===== config.mk =====
export PLATFORM = asap7
export DESIGN_NAME = mem_port_arbiter
export DESIGN_NICKNAME = d
export VERILOG_FILES = /design/src/rtl/mem_port_arbiter.sv
export SDC_FILE = /design/constraint.sdc
export NUM_CORES = 1
export LEC_CHECK = 0
export BUFFER_PORTS_ARGS = -buffer_cell BUFx2_ASAP7_75t_R
export CAP_MARGIN = 5
export CORE_ASPECT_RATIO = 0.7
export CORE_UTILIZATION = 50
export CORNER = BC
export CTS_CLUSTER_SIZE = 24
export DETAILED_ROUTE_END_ITERATION = 8
export PLACE_DENSITY = 0.79
export SYNTH_ARGS = -nofsm -noshare
export SYNTH_HDL_FRONTEND = slang
export SYNTH_SLANG_ARGS = --single-unit

===== constraint.sdc =====
# times in ps, capacitances in fF
create_clock -name clk -period 420 [get_ports clk]
set_input_delay 42 -clock clk [delete_from_list [all_inputs] [get_ports clk]]
set_output_delay 42 -clock clk [all_outputs]
set_load 1 [all_outputs]

===== src/rtl/mem_port_arbiter.sv =====
// rtl/mem_port_arbiter.sv - core-priority SRAM port arbiter with a FIFO-buffered secondary requester
// Optional head-of-queue starvation monitor: define MEM_ARB_STARVE_EN.
package mem_port_arbiter_pkg;
   typedef logic [1:0] mem_addr_t;
endpackage

module mem_port_arbiter
   import mem_port_arbiter_pkg::*;
#(
   parameter int WPTR         = 32,
   parameter int WDATA        = 32,
   parameter int DEPTH        = 2,
   parameter int STARVE_LIMIT = 64
) (
   input  logic             clk,
   input  logic             rst,
   input  logic             core_read,
   input  logic             core_wren,
   input  logic [WPTR-1:0]  core_addr,
   input  mem_addr_t        core_size,
   input  logic [WDATA-1:0] core_wdata,
   output logic [WDATA-1:0] core_rdata,
   input  logic             sec_req,
   input  logic             sec_we,
   input  logic [WPTR-1:0]  sec_addr,
   input  mem_addr_t        sec_size,
   input  logic [WDATA-1:0] sec_wdata,
   output logic             sec_gnt,
   output logic             sec_rvalid,
   output logic [WDATA-1:0] sec_rdata,
   output logic             sec_starve,
   output logic             sram_en,
   output logic             sram_we,
   output logic [WPTR-1:0]  sram_addr,
   output mem_addr_t        sram_size,
   output logic [WDATA-1:0] sram_wdata,
   input  logic [WDATA-1:0] sram_rdata
);
   localparam int PW = $clog2(DEPTH);
   localparam int CW = PW + 1;
   localparam logic [CW-1:0] FULL_CNT = CW'(DEPTH);

   logic [PW-1:0]    wr_ptr, rd_ptr;
   logic [CW-1:0]    count;
   logic             fifo_we    [DEPTH];
   logic [WPTR-1:0]  fifo_addr  [DEPTH];
   mem_addr_t        fifo_size  [DEPTH];
   logic [WDATA-1:0] fifo_wdata [DEPTH];

   logic             core_act, empty, full, push, pop;
   logic             core_rd_q, sec_rd_q;
   logic [WDATA-1:0] hold_q;

   assign core_act = core_read | core_wren;
   assign empty    = (count == '0);
   assign full     = (count == FULL_CNT);
   assign sec_gnt  = !full;
   assign push     = sec_req & !full;
   // Head is taken from registered state only, so a just-accepted entry cannot issue.
   assign pop      = !core_act & !empty;

   always_comb begin
      sram_en    = 1'b0;
      sram_we    = 1'b0;
      sram_addr  = '0;
      sram_size  = '0;
      sram_wdata = '0;
      if (core_act) begin
         sram_en    = 1'b1;
         sram_we    = core_wren;
         sram_addr  = core_addr;
         sram_size  = core_size;
         sram_wdata = core_wdata;
      end else if (!empty) begin
         sram_en    = 1'b1;
         sram_we    = fifo_we[rd_ptr];
         sram_addr  = fifo_addr[rd_ptr];
         sram_size  = fifo_size[rd_ptr];
         sram_wdata = fifo_wdata[rd_ptr];
      end
   end

   always_ff @(posedge clk) begin
      if (push) begin
         fifo_we[wr_ptr]    <= sec_we;
         fifo_addr[wr_ptr]  <= sec_addr;
         fifo_size[wr_ptr]  <= sec_size;
         fifo_wdata[wr_ptr] <= sec_wdata;
      end
   end

   always_ff @(posedge clk or posedge rst) begin
      if (rst) begin
         wr_ptr    <= '0;
         rd_ptr    <= '0;
         count     <= '0;
         core_rd_q <= 1'b0;
         sec_rd_q  <= 1'b0;
         hold_q    <= '0;
      end else begin
         if (push) wr_ptr <= wr_ptr + 1'b1;
         if (pop)  rd_ptr <= rd_ptr + 1'b1;
         case ({push, pop})
            2'b10:   count <= count + 1'b1;
            2'b01:   count <= count - 1'b1;
            default: count <= count;
         endcase
         core_rd_q <= core_read & !core_wren;
         sec_rd_q  <= pop & !fifo_we[rd_ptr];
         if (core_rd_q) hold_q <= sram_rdata;
      end
   end

   assign sec_rvalid = sec_rd_q;
   assign sec_rdata  = sram_rdata;
   // The core keeps seeing its own last read while secondary reads use the bus.
   assign core_rdata = core_rd_q ? sram_rdata : hold_q;

`ifdef MEM_ARB_STARVE_EN
   localparam int SW = $clog2(STARVE_LIMIT + 1);
   localparam logic [SW-1:0] STARVE_MAX = SW'(STARVE_LIMIT);

   logic [SW-1:0] starve_cnt;

   always_ff @(posedge clk or posedge rst) begin
      if (rst) begin
         starve_cnt <= '0;
      end else if (empty || pop) begin
         starve_cnt <= '0;
      end else if (starve_cnt != STARVE_MAX) begin
         starve_cnt <= starve_cnt + 1'b1;
      end
   end

   assign sec_starve = (starve_cnt == STARVE_MAX);
`else
   logic unused_starve_limit;
   assign unused_starve_limit = (STARVE_LIMIT == 0);
   assign sec_starve = 1'b0;
`endif

endmodule


===== asap7_excerpts/config.mk =====
# Some lines of asap7/config.mk
# The design's config.mk overrides what is set with ?=.
export DONT_USE_CELLS          = *x1p*_ASAP7* *xp*_ASAP7*
export DONT_USE_CELLS          += SDF* ICG*
export IO_PLACER_H             ?= M4
export IO_PLACER_V             ?= M5
export PLACE_DENSITY ?= 0.60
export MIN_ROUTING_LAYER       ?= M2
export MIN_CLK_ROUTING_LAYER   ?= M4
export MAX_ROUTING_LAYER       ?= M7

===== asap7_excerpts/tech.lef =====
# Some lines of asap7/lef/asap7_tech_1x_201209.lef
LAYER M1
  TYPE ROUTING ;
  DIRECTION VERTICAL ;
  PITCH 0.036 ;
  WIDTH 0.018 ;
END M1
LAYER M2
  TYPE ROUTING ;
  DIRECTION HORIZONTAL ;
  WIDTH 0.018 ;
  PITCH 0.045 0.036 ;
END M2
LAYER M3
  TYPE ROUTING ;
  DIRECTION VERTICAL ;
  PITCH 0.036 ;
  WIDTH 0.018 ;
END M3
LAYER M4
  TYPE ROUTING ;
  DIRECTION HORIZONTAL ;
  PITCH 0.048 ;
  WIDTH 0.024 ;
END M4
LAYER M5
  TYPE ROUTING ;
  DIRECTION VERTICAL ;
  PITCH 0.048 ;
  WIDTH 0.024 ;
END M5
LAYER M6
  TYPE ROUTING ;
  DIRECTION HORIZONTAL ;
  PITCH 0.064 ;
  WIDTH 0.032 ;
END M6
LAYER M7
  TYPE ROUTING ;
  DIRECTION VERTICAL ;
  PITCH 0.064 ;
  WIDTH 0.032 ;
  TYPE ROUTING ;
  DIRECTION VERTICAL ;
END M7
# Some lines of asap7/lef/asap7sc7p5t_28_R_1x_220121a.lef
SITE asap7sc7p5t
  CLASS CORE ;
  SIZE 0.054 BY 0.270 ;
END asap7sc7p5t

===== asap7_excerpts/setRC.tcl =====
# Some lines of asap7/setRC.tcl
# Resistance in kohm and capacitance in fF, per um of wire. Final timing uses extracted values instead.
set_layer_rc -layer M2 -resistance 4.62311E-02 -capacitance 1.84542E-01
set_layer_rc -layer M3 -resistance 3.63251E-02 -capacitance 1.53955E-01
set_layer_rc -layer M4 -resistance 2.03083E-02 -capacitance 1.89434E-01
set_layer_rc -layer M5 -resistance 1.93005E-02 -capacitance 1.71593E-01
set_layer_rc -layer M6 -resistance 1.18619E-02 -capacitance 1.76146E-01
set_layer_rc -layer M7 -resistance 1.25311E-02 -capacitance 1.47030E-01
set_wire_rc -signal -resistance 3.23151E-02 -capacitance 1.73323E-01
set_wire_rc -clock -resistance 5.13971E-02 -capacitance 1.44549E-01

===== asap7_excerpts/cells.lib =====
/* An excerpt, not the whole library; the values are those that the flow read. Cells: for some kinds
   of gate, the type with the most total area after synthesis. It also covers part of the worst
   setup path after synthesis. Some of that path's arcs have their delay table, in full. Units and
   nominal conditions, the same in each file, are given once. Everything else is left out. */
/* asap7/lib/NLDM/asap7sc7p5t_INVBUF_RVT_FF_nldm_220122.lib.gz */
library (asap7sc7p5t_INVBUF_RVT_FF_nldm_211120) {
  delay_model : table_lookup;
  capacitive_load_unit (1,ff);
  leakage_power_unit : "1pW";
  time_unit : "1ps";
  voltage_unit : "1V";
  input_threshold_pct_fall : 50;
  input_threshold_pct_rise : 50;
  nom_temperature : 0;
  nom_voltage : 0.77;
  output_threshold_pct_fall : 50;
  output_threshold_pct_rise : 50;
  slew_lower_threshold_pct_fall : 10;
  slew_lower_threshold_pct_rise : 10;
  slew_upper_threshold_pct_fall : 90;
  slew_upper_threshold_pct_rise : 90;
  operating_conditions (PVT_0P77V_0C) {
    process : 1;
    temperature : 0;
    voltage : 0.77;
  }
  lu_table_template (delay_template_7x7_x1) {
    variable_1 : input_net_transition;
    variable_2 : total_output_net_capacitance;
  }
  cell (INVx1_ASAP7_75t_R) {
    area : 0.04374;
    pin (Y) {
      direction : output;
      function : "!A";
      max_capacitance : 46.08;
      timing () {
        related_pin : "A";
        timing_sense : negative_unate;
        timing_type : combinational;
        cell_rise (delay_template_7x7_x1) {
          index_1 ("5, 10, 20, 40, 80, 160, 320");
          index_2 ("0.72, 1.44, 2.88, 5.76, 11.52, 23.04, 46.08");
          values ( \
            "5.14806, 7.10554, 10.9386, 18.4988, 33.611, 63.8098, 124.057", \
            "6.61307, 8.77241, 12.5882, 20.1878, 35.2695, 65.3812, 125.717", \
            "8.68634, 11.5546, 16.0743, 23.6779, 38.7117, 68.7532, 129.057", \
            "11.5826, 15.3862, 21.4407, 30.6086, 45.8807, 76.0423, 136.01", \
            "15.5679, 20.7902, 28.861, 41.2033, 59.6935, 89.9615, 149.886", \
            "21.3729, 28.3053, 39.0587, 55.8996, 80.5968, 117.616, 178.899", \
            "30.1036, 39.2435, 53.6985, 75.924, 109.691, 159.007, 233.942" \
          );
        }
      }
    }
    pin (A) {
      direction : input;
      capacitance : 0.683716;
    }
  }
}
/* asap7/lib/NLDM/asap7sc7p5t_OA_RVT_FF_nldm_211120.lib.gz */
library (asap7sc7p5t_OA_RVT_FF_nldm_211120) {
  lu_table_template (delay_template_7x7_x1) {
    variable_1 : input_net_transition;
    variable_2 : total_output_net_capacitance;
  }
  cell (OA21x2_ASAP7_75t_R) {
    area : 0.10206;
    pin (Y) {
      direction : output;
      function : "(A1 * B) + (A2 * B)";
      max_capacitance : 92.16;
      timing () {
        related_pin : "A1";
        timing_sense : positive_unate;
        timing_type : combinational;
        cell_rise (delay_template_7x7_x1) {
          index_1 ("5, 10, 20, 40, 80, 160, 320");
          index_2 ("1.44, 2.88, 5.76, 11.52, 23.04, 46.08, 92.16");
          values ( \
            "15.7801, 18.3333, 22.7067, 30.6648, 46.0091, 76.4574, 137.218", \
            "17.2546, 19.8084, 24.1784, 32.1385, 47.4927, 77.9388, 138.706", \
            "20.0816, 22.6091, 26.9702, 34.9336, 50.287, 80.7305, 141.501", \
            "24.225, 26.8158, 31.2289, 39.2793, 54.6635, 85.1009, 145.87", \
            "29.7245, 32.3504, 36.7253, 44.8101, 60.2376, 90.7811, 151.581", \
            "36.7667, 39.6099, 44.1351, 52.1451, 67.4722, 97.9856, 158.933", \
            "45.6464, 48.9037, 53.8097, 61.9531, 77.3175, 107.738, 168.625" \
          );
        }
      }
    }
    pin (A1) {
      direction : input;
      capacitance : 0.618357;
    }
    pin (A2) {
      direction : input;
      capacitance : 0.64849;
    }
    pin (B) {
      direction : input;
      capacitance : 0.636321;
    }
  }
}
/* asap7/lib/NLDM/asap7sc7p5t_SIMPLE_RVT_FF_nldm_211120.lib.gz */
library (asap7sc7p5t_SIMPLE_RVT_FF_nldm_250407) {
  cell (NAND2x1_ASAP7_75t_R) {
    area : 0.08748;
    cell_leakage_power : 73.0228;
    leakage_power () {
      value : 73.0228;
    }
    pin (Y) {
      direction : output;
      function : "(!A) + (!B)";
      max_capacitance : 46.08;
    }
    pin (A) {
      direction : input;
      capacitance : 1.07898;
    }
    pin (B) {
      direction : input;
      capacitance : 1.08055;
    }
  }
  cell (NOR2x1_ASAP7_75t_R) {
    area : 0.08748;
    cell_leakage_power : 45.8729;
    leakage_power () {
      value : 45.8729;
    }
    pin (Y) {
      direction : output;
      function : "(!A * !B)";
      max_capacitance : 46.08;
    }
    pin (A) {
      direction : input;
      capacitance : 1.08944;
    }
    pin (B) {
      direction : input;
      capacitance : 1.10419;
    }
  }
}
/* asap7/lib/NLDM/asap7sc7p5t_SEQ_RVT_FF_nldm_220123.lib */
library (asap7sc7p5t_SEQ_RVT_FF_nldm_220123) {
  lu_table_template (delay_template_7x7) {
    variable_1 : input_net_transition;
    variable_2 : total_output_net_capacitance;
  }
  cell (DFFASRHQNx1_ASAP7_75t_R) {
    area : 0.37908;
    pin (QN) {
      direction : output;
      function : "IQN";
      max_capacitance : 46.08;
      timing () {
        related_pin : "CLK";
        timing_sense : non_unate;
        timing_type : rising_edge;
        cell_fall (delay_template_7x7) {
          index_1 ("5, 10, 20, 40, 80, 160, 320");
          index_2 ("0.72, 1.44, 2.88, 5.76, 11.52, 23.04, 46.08");
          values ( \
            "36.5224, 40.4407, 46.7566, 56.3899, 71.9257, 99.6584, 153.253", \
            "38.0546, 41.9779, 48.2945, 57.9249, 73.4601, 101.169, 154.744", \
            "40.8568, 44.7739, 51.0991, 60.73, 76.2625, 103.966, 157.508", \
            "45.0069, 48.9207, 55.2367, 64.8754, 80.4174, 108.155, 161.747", \
            "50.5199, 54.4289, 60.7485, 70.3828, 85.9414, 113.695, 167.257", \
            "57.7569, 61.6462, 67.9493, 77.5765, 93.1119, 120.851, 174.49", \
            "66.8251, 70.6945, 76.9778, 86.5942, 102.135, 129.85, 183.41" \
          );
        }
      }
    }
    pin (CLK) {
      direction : input;
      capacitance : 0.503152;
    }
    pin (D) {
      direction : input;
      capacitance : 0.623429;
    }
    pin (RESETN) {
      direction : input;
      capacitance : 0.802909;
    }
    pin (SETN) {
      direction : input;
      capacitance : 1.16446;
    }
    ff (IQN,IQNN) {
      clear : "!SETN";
      clocked_on : "CLK";
      next_state : "!D";
      preset : "!RESETN";
    }
  }
  cell (DFFHQNx1_ASAP7_75t_R) {
    area : 0.2916;
    leakage_power () {
      value : 150.698;
    }
    pin (QN) {
      direction : output;
      function : "IQN";
      max_capacitance : 46.08;
    }
    pin (CLK) {
      direction : input;
      capacitance : 0.52201;
    }
    pin (D) {
      direction : input;
      capacitance : 0.62135;
    }
    ff (IQN,IQNN) {
      clocked_on : "CLK";
      next_state : "!D";
    }
  }
}

### Word-level counts from Yosys, hierarchy flattened

Memory sizes are Yosys's and may differ from the RTL's.
Index checks and enable logic that the tools add are counted.

| operators by class | value |
|---|---|
| $mul | 0 |
| add/subtract/negate cells | 4 |
| bitwise gates (word level) | 5 |
| $lt $le $gt $ge | 0 |
| equality and inequality tests | 3 |
| shift-type cells | 0 |
| div/mod/pow operators | 0 |
| multiplexer cells | 14 |
| reductions and logical operators | 7 |

Operator list:

| kind | number |
|---|---|
| 2-to-1 mux 32 bit | 5 |
| 2-to-1 mux 1 bit | 6 |
| zero test 1 bit | 5 |
| bitwise AND 1 bit | 4 |
| == test 2 bit, second input constant | 2 |
| 2-to-1 mux 2 bit | 2 |
| case mux 2 bit (2 select lines) | 1 |
| adder 1 bit, second input constant | 2 |
| adder 2 x 1 -> 2 bit, second input constant | 1 |
| == test 2 x 1 -> 1 bit, second input constant | 1 |
| zero test 2 bit | 1 |
| nonzero test 2 bit | 1 |
| subtractor 2 x 1 -> 2 bit, second input constant | 1 |
| bitwise OR 1 bit | 1 |

| storage, ports and cells | value |
|---|---|
| bits in read-only memories | 0 |
| bits in writable memories | 134 |
| output and inout port bits | 135 |
| latch bits | 0 |
| memories | 4 |
| register bits after elaboration | 38 |
| input bits | 170 |

Memories:

| name | depth | bits a word | rd ports | clocked after Yosys merged registers in | write ports | RTL line | text |
|---|---|---|---|---|---|---|---|
| fifo_addr | 2 | 32 | 1 | 0 | 1 | 46 | `logic [WPTR-1:0] fifo_addr [DEPTH];` |
| fifo_wdata | 2 | 32 | 1 | 0 | 1 | 48 | `logic [WDATA-1:0] fifo_wdata [DEPTH];` |
| fifo_size | 2 | 2 | 1 | 0 | 1 | 47 | `mem_addr_t fifo_size [DEPTH];` |
| fifo_we | 2 | 1 | 1 | 0 | 1 | 45 | `logic fifo_we [DEPTH];` |

### Depth between registers and ports, before layout

| logic depth | value |
|---|---|
| depth in word-level cells | 5 |
| mapped depth | 7 |

### Worst setup path after synthesis

No wires, ideal clock.

| path | value |
|---|---|
| kind | register to output |
| start point | register count[1] |
| end point | output port sram_addr[10] |
| stages on the path, launching flop included | 6 |
| required time | 378.0 ps |
| arrival time | 154.5 ps |
| slack | 223.5 ps |
| cells stage by stage | DFFASRHQNx1 INVx1 OA21x2 BUFx3 BUFx3 AO32x1 |

| between the ends | value |
|---|---|
| cells in the longest elaborated chain, start to end | 3 |

RTL lines:

| item | RTL line | text |
|---|---|---|
| from (decl) | 44 | `logic [CW-1:0] count;` |
| from (signal assigned) | 104 | `2'b10: count <= count + 1'b1;` |
| from (signal assigned) | 105 | `2'b01: count <= count - 1'b1;` |
| from (signal assigned) | 106 | `default: count <= count;` |
| zero test 2 bit | 55 | `assign empty = (count == '0);` |
| 2-to-1 mux 32 bit | 74 | `end else if (!empty) begin` |
| 2-to-1 mux 32 bit | 68 | `if (core_act) begin` |
| to (decl) | 34 | `output logic [WPTR-1:0] sram_addr,` |

Every way passes these cells.

### Worst setup path in the final report

| path | value |
|---|---|
| start point | register count[1] |
| end point | output port sram_addr[6] |

The elaborated chain is that of the path after synthesis.

### Cells and area after synthesis, for the excerpt's cell types

Instances and area:

| library cell | number | area (µm²) |
|---|---|---|
| DFFHQNx1 | 134 | 39.074 |
| NAND2x1 | 166 | 14.522 |
| DFFASRHQNx1 | 38 | 14.405 |
| NOR2x1 | 137 | 11.985 |
| INVx1 | 8 | 0.350 |
| OA21x2 | 1 | 0.102 |
| types not in the excerpt (19) | 353 | 36.319 |
| all cells | 837 | 116.757 |

### Slew, load and delay along the worst setup path after synthesis

No wires, ideal clock.

| start of the path | value |
|---|---|
| kind | register to output |
| clock arrival at the launching flip-flop | 0.0 ps |

Arc by arc:

| library cell | timing arc | transitions | input transition (ps) | fanout | load capacitance (fF) | cell delay (ps) | output arrival (ps) |
|---|---|---|---|---|---|---|---|
| DFFASRHQNx1 | CLK->QN | rise->fall | 0.0 | 7 | 4.54 | 50.8 | 50.8 |
| INVx1 | A->Y | fall->rise | 34.7 | 5 | 3.48 | 21.8 | 72.6 |
| OA21x2 | A1->Y | rise->rise | 28.3 | 5 | 3.00 | 24.5 | 97.2 |
| BUFx3 | A->Y | rise->rise | 13.6 | 10 | 5.80 | 18.7 | 115.8 |
| BUFx3 | A->Y | rise->rise | 14.8 | 10 | 5.51 | 18.7 | 134.6 |
| AO32x1 | A1->Y | rise->rise | 14.3 | 1 | 1.00 | 20.0 | 154.5 |

| at the end point | value |
|---|---|
| arrival time | 154.5 ps |
| required time | 378.0 ps |
| slack | 223.5 ps |

==> metrics.md <==
| Metric | Value |
|---|---|
| Clock Pin Slew Worst Setup and Hold Paths | 15 ps |
| Top layer in use | M5 |
| Drt drc | 0 |
| Slowest stage cell, crit path | OA21x2 |
| Post-Syn Area | 117 sq um |
| Required time at the worst-slack endpoint | 378 ps |
| Period minus WS final | 340 ps |
| Ant diodes | 0 |
| I/O pins | 305 |
| Switching pwr | 0.00108 W |
| Worst-Skew Late Latency | 62 ps |
| Post-DR wirelength/cell | 2.02 microns |
| # resized after CTS | 0 |
| Layout cell share with drive strength beyond 1 | 42.9% |
| Post-CTS Setup Bufs | 0 |
| Final Cycle Share | 81.0% |
| Mapped Cells | 837 |
| FMAX | 2.94 GHz |
| Die W | 20.3 microns |
| Critical Path Fanout Max | 68 |
| Detailed Route Iter0 Violations | 254 |
| IO buf count | 303 |
| Vias in the first global route | 8590 |
| Largest net degree at the start of global routing | 71 |
| Deepest clock path buffer count | 2 |
| Setup_tns | 0 ps |
| Register area share after synthesis | 45.8% |
| Crit path DAT | 298 ps |
| R2R setup slack | 167 ps |
| Final hold vios | 0 |
| Fillers | 1191 |
| Slew Limit Fails | 0 |
| Sw frac | 34.2% |
| Critical Path Sink Type | primary output |
| Initial Utilization | 50.6% |
| Count of final setup violators | 0 |
| GRT Residual Overflow | 0 |
| RSZ-0062 raised after global routing | false |
| M4 WL | 309 microns |
| Leak | 82.5 nW |
| Sequential Area | 53.5 sq um |
| Htree depth | 4 |
| Hold WS | 2.49 ps |
| RD Place Congestion | 0.573 |
| Max cap viols | 0 |
| Worst Hold End | hold_q[19] |
| Worst clock skew | 3.50 ps |
| First-pass GRT wire length | 4200 microns |
| Setup CP Type | register to primary output |
| Worst Hold Launch | sram_rdata[19] |
| VDD IR max | 7.25 mV |
| Reg2reg start | count[0] |
| Multi-input combinational cell area | 52.6 sq um |
| Status | finished clean |
| Placement Rows | 47 |
| Internal Power | 0.00208 W |
| GRT Util Overall | 10.8% |
| Synth Flop Type | DFFHQNx1 |
| Max_slew headroom | 20.4% |
| Final HPWL DP | 1850 microns |
| DRT Pass-1 Iters | 4 |
| Comb pwr share | 38.9% |
| Vias | 9082 |
| TritonCTS Sinks | 172 |
| Clk root buf | BUFx4 |
| Commonest non-fill, non-tap cell in the layout | BUFx2 |
| Flops & latches, synth | 172 |
| Final WL | 2680 microns |
| Mapped Avg Cell Area | 0.139 sq um |
| Yosys warns | 1 |
| Core area | 231 sq um |
| Asr flop ratio synth | 22.1% |
| Routed M3 length | 1170 microns |
| Commonest cells after routing, fill and taps aside | BUFx2 (413), NAND2x1 (166), NOR2x1 (137) |
| Unique masters post-synth | 25 |
| Min-Delay Path Class | input pin to register |
| Via/cell ratio | 6.86 |
| Crit start category | register |
| Worst hold path cell count | 4 |
| Worst Max-Slew Pin Slew | 255 ps |
| Crit path cell chain | INVx1 > OA21x2 > AO32x1 > BUFx2 |
| Num CTS Buffers | 17 |
| Biggest cell delay along the critical path | 85 ps |
| CTS tree | done |
| M2 WL | 1020 microns |
| Die area | 300 sq um |
| Clk network pwr share | 19.5% |
| P&R area growth vs syn | 27.3% |
| R2R depth | 5 |
| Die Ht | 14.8 microns |
| PD cells | 21300 nW/um^2 |
| Flop pwr share | 41.7% |
| Nets | 1386 |
| R2r endpoint | fifo_addr[1][12] |
| Total Power | 0.00316 W |
| Post-DRT Antenna Nets | 0 |
registers in the layout, indices dropped and copies added, names as in the netlist, 2 cells and up:
signal and count:
fifo_we 2, count 2, hold_q 32, fifo_wdata 64, fifo_addr 64, fifo_size 4
cells by family (layout without fill, tap and decap cells):
kind of cell              Yosys count  after routing  synth area share [%]
AOI/OAI and AO/OA                 243            243                  21.7
xor gates and xnor gates            1              1                 0.137
buffers and inverters             109            464                  9.09
DFF                               172            172                  45.8
other                               2             39                0.0749
and+or+nand+nor                   310            310                  23.2
area by class of cell:
type	instances	area share, %
Multi-Input combinational cell	554	35.4
Timing Repair Buffer	423	21.1
Inverter	9	0.304
Tie cell	39	1.15
Clock buffer	24	3.51
Tap cell	94	1.84
Clock inverter	8	0.677
Sequential cell	172	36.0
Yosys cell counts (2+ instances only):
master       number  area (sq um)
OAI21x1          32          3.73
DFFHQNx1        134          39.1
BUFx12f          12          3.15
AO21x2           60          6.12
AO21x1           77          6.74
BUFx3            23          2.01
NAND2x1         166          14.5
NOR2x1          137          12.0
BUFx6f            4         0.583
INVx1             8         0.350
DFFASRHQNx1      38          14.4
OA211x2           2         0.233
AND2x2            4         0.350
BUFx2            61          4.45
AND3x1            2         0.175
AO32x1           67          7.81
AOI21x1           2         0.233
power groups by stage:
| stage | Sequential [W] | Combinational, W | Clock [W] |
|---|---|---|---|
| 6_report | 0.00132 | 0.00123 | 0.000615 |
| 5_1_grt | 0.00133 | 0.00129 | 0.000640 |
| 4_1_cts | 0.00132 | 0.00123 | 0.000622 |
| 3_5_place_dp | 0.00133 | 0.00120 | 0 |
| 3_3_place_gp | 0.00133 | 0.00119 | 0 |
| 2_1_floorplan | 0.00131 | 0.00109 | 0 |
stage by stage:
step / cells / instance area [sq um] / setup slack (ps) / utilization [%]
2_1_floorplan: 874 / 118 / 223 / -
3_3_place_gp: 1182 / 134 / 158 / 58.2
3_5_place_dp: 1182 / 134 / 156 / 58.2
4_1_cts: 1323 / 149 / 85.9 / 64.3
5_1_grt: 1323 / 149 / 67.6 / 64.3
6_report: 1323 / 149 / 79.6 / 64.3
worst max-delay path, delay by kind of cell (launching register included):
kind	cells	cell delay, ps
flip-flops	1	57
buffers and inverters	2	40
AO/OA/AOI/OAI	2	122
what timing repair did:
item                                   CTS  global route
endpoints found under the hold margin  168             0
setup endpoints to repair                0             0
hold buffers                           109             0
worst max-delay path by stage:
| stage | startpoint | to |
|---|---|---|
| 2_1_floorplan | count[1] | sram_addr[10] |
| 3_3_place_gp | count[1] | sram_wdata[29] |
| 5_1_grt | count[1] | sram_addr[6] |
| 6_report | count[1] | sram_addr[6] |
| 4_1_cts | count[1] | sram_addr[1] |
| 3_5_place_dp | count[1] | sram_addr[1] |
routing by layer:
| metal | track usage, % | up-vias |
|---|---|---|
| M1 | - | 3514 |
| M2 | 25.1 | 4665 |
| M3 | 19.9 | 688 |
| M4 | 4.13 | 215 |
| M5 | 4.19 | 0 |
| M6 | 0 | 0 |
| M7 | 0 | - |
(Power assumes the default switching activity.)
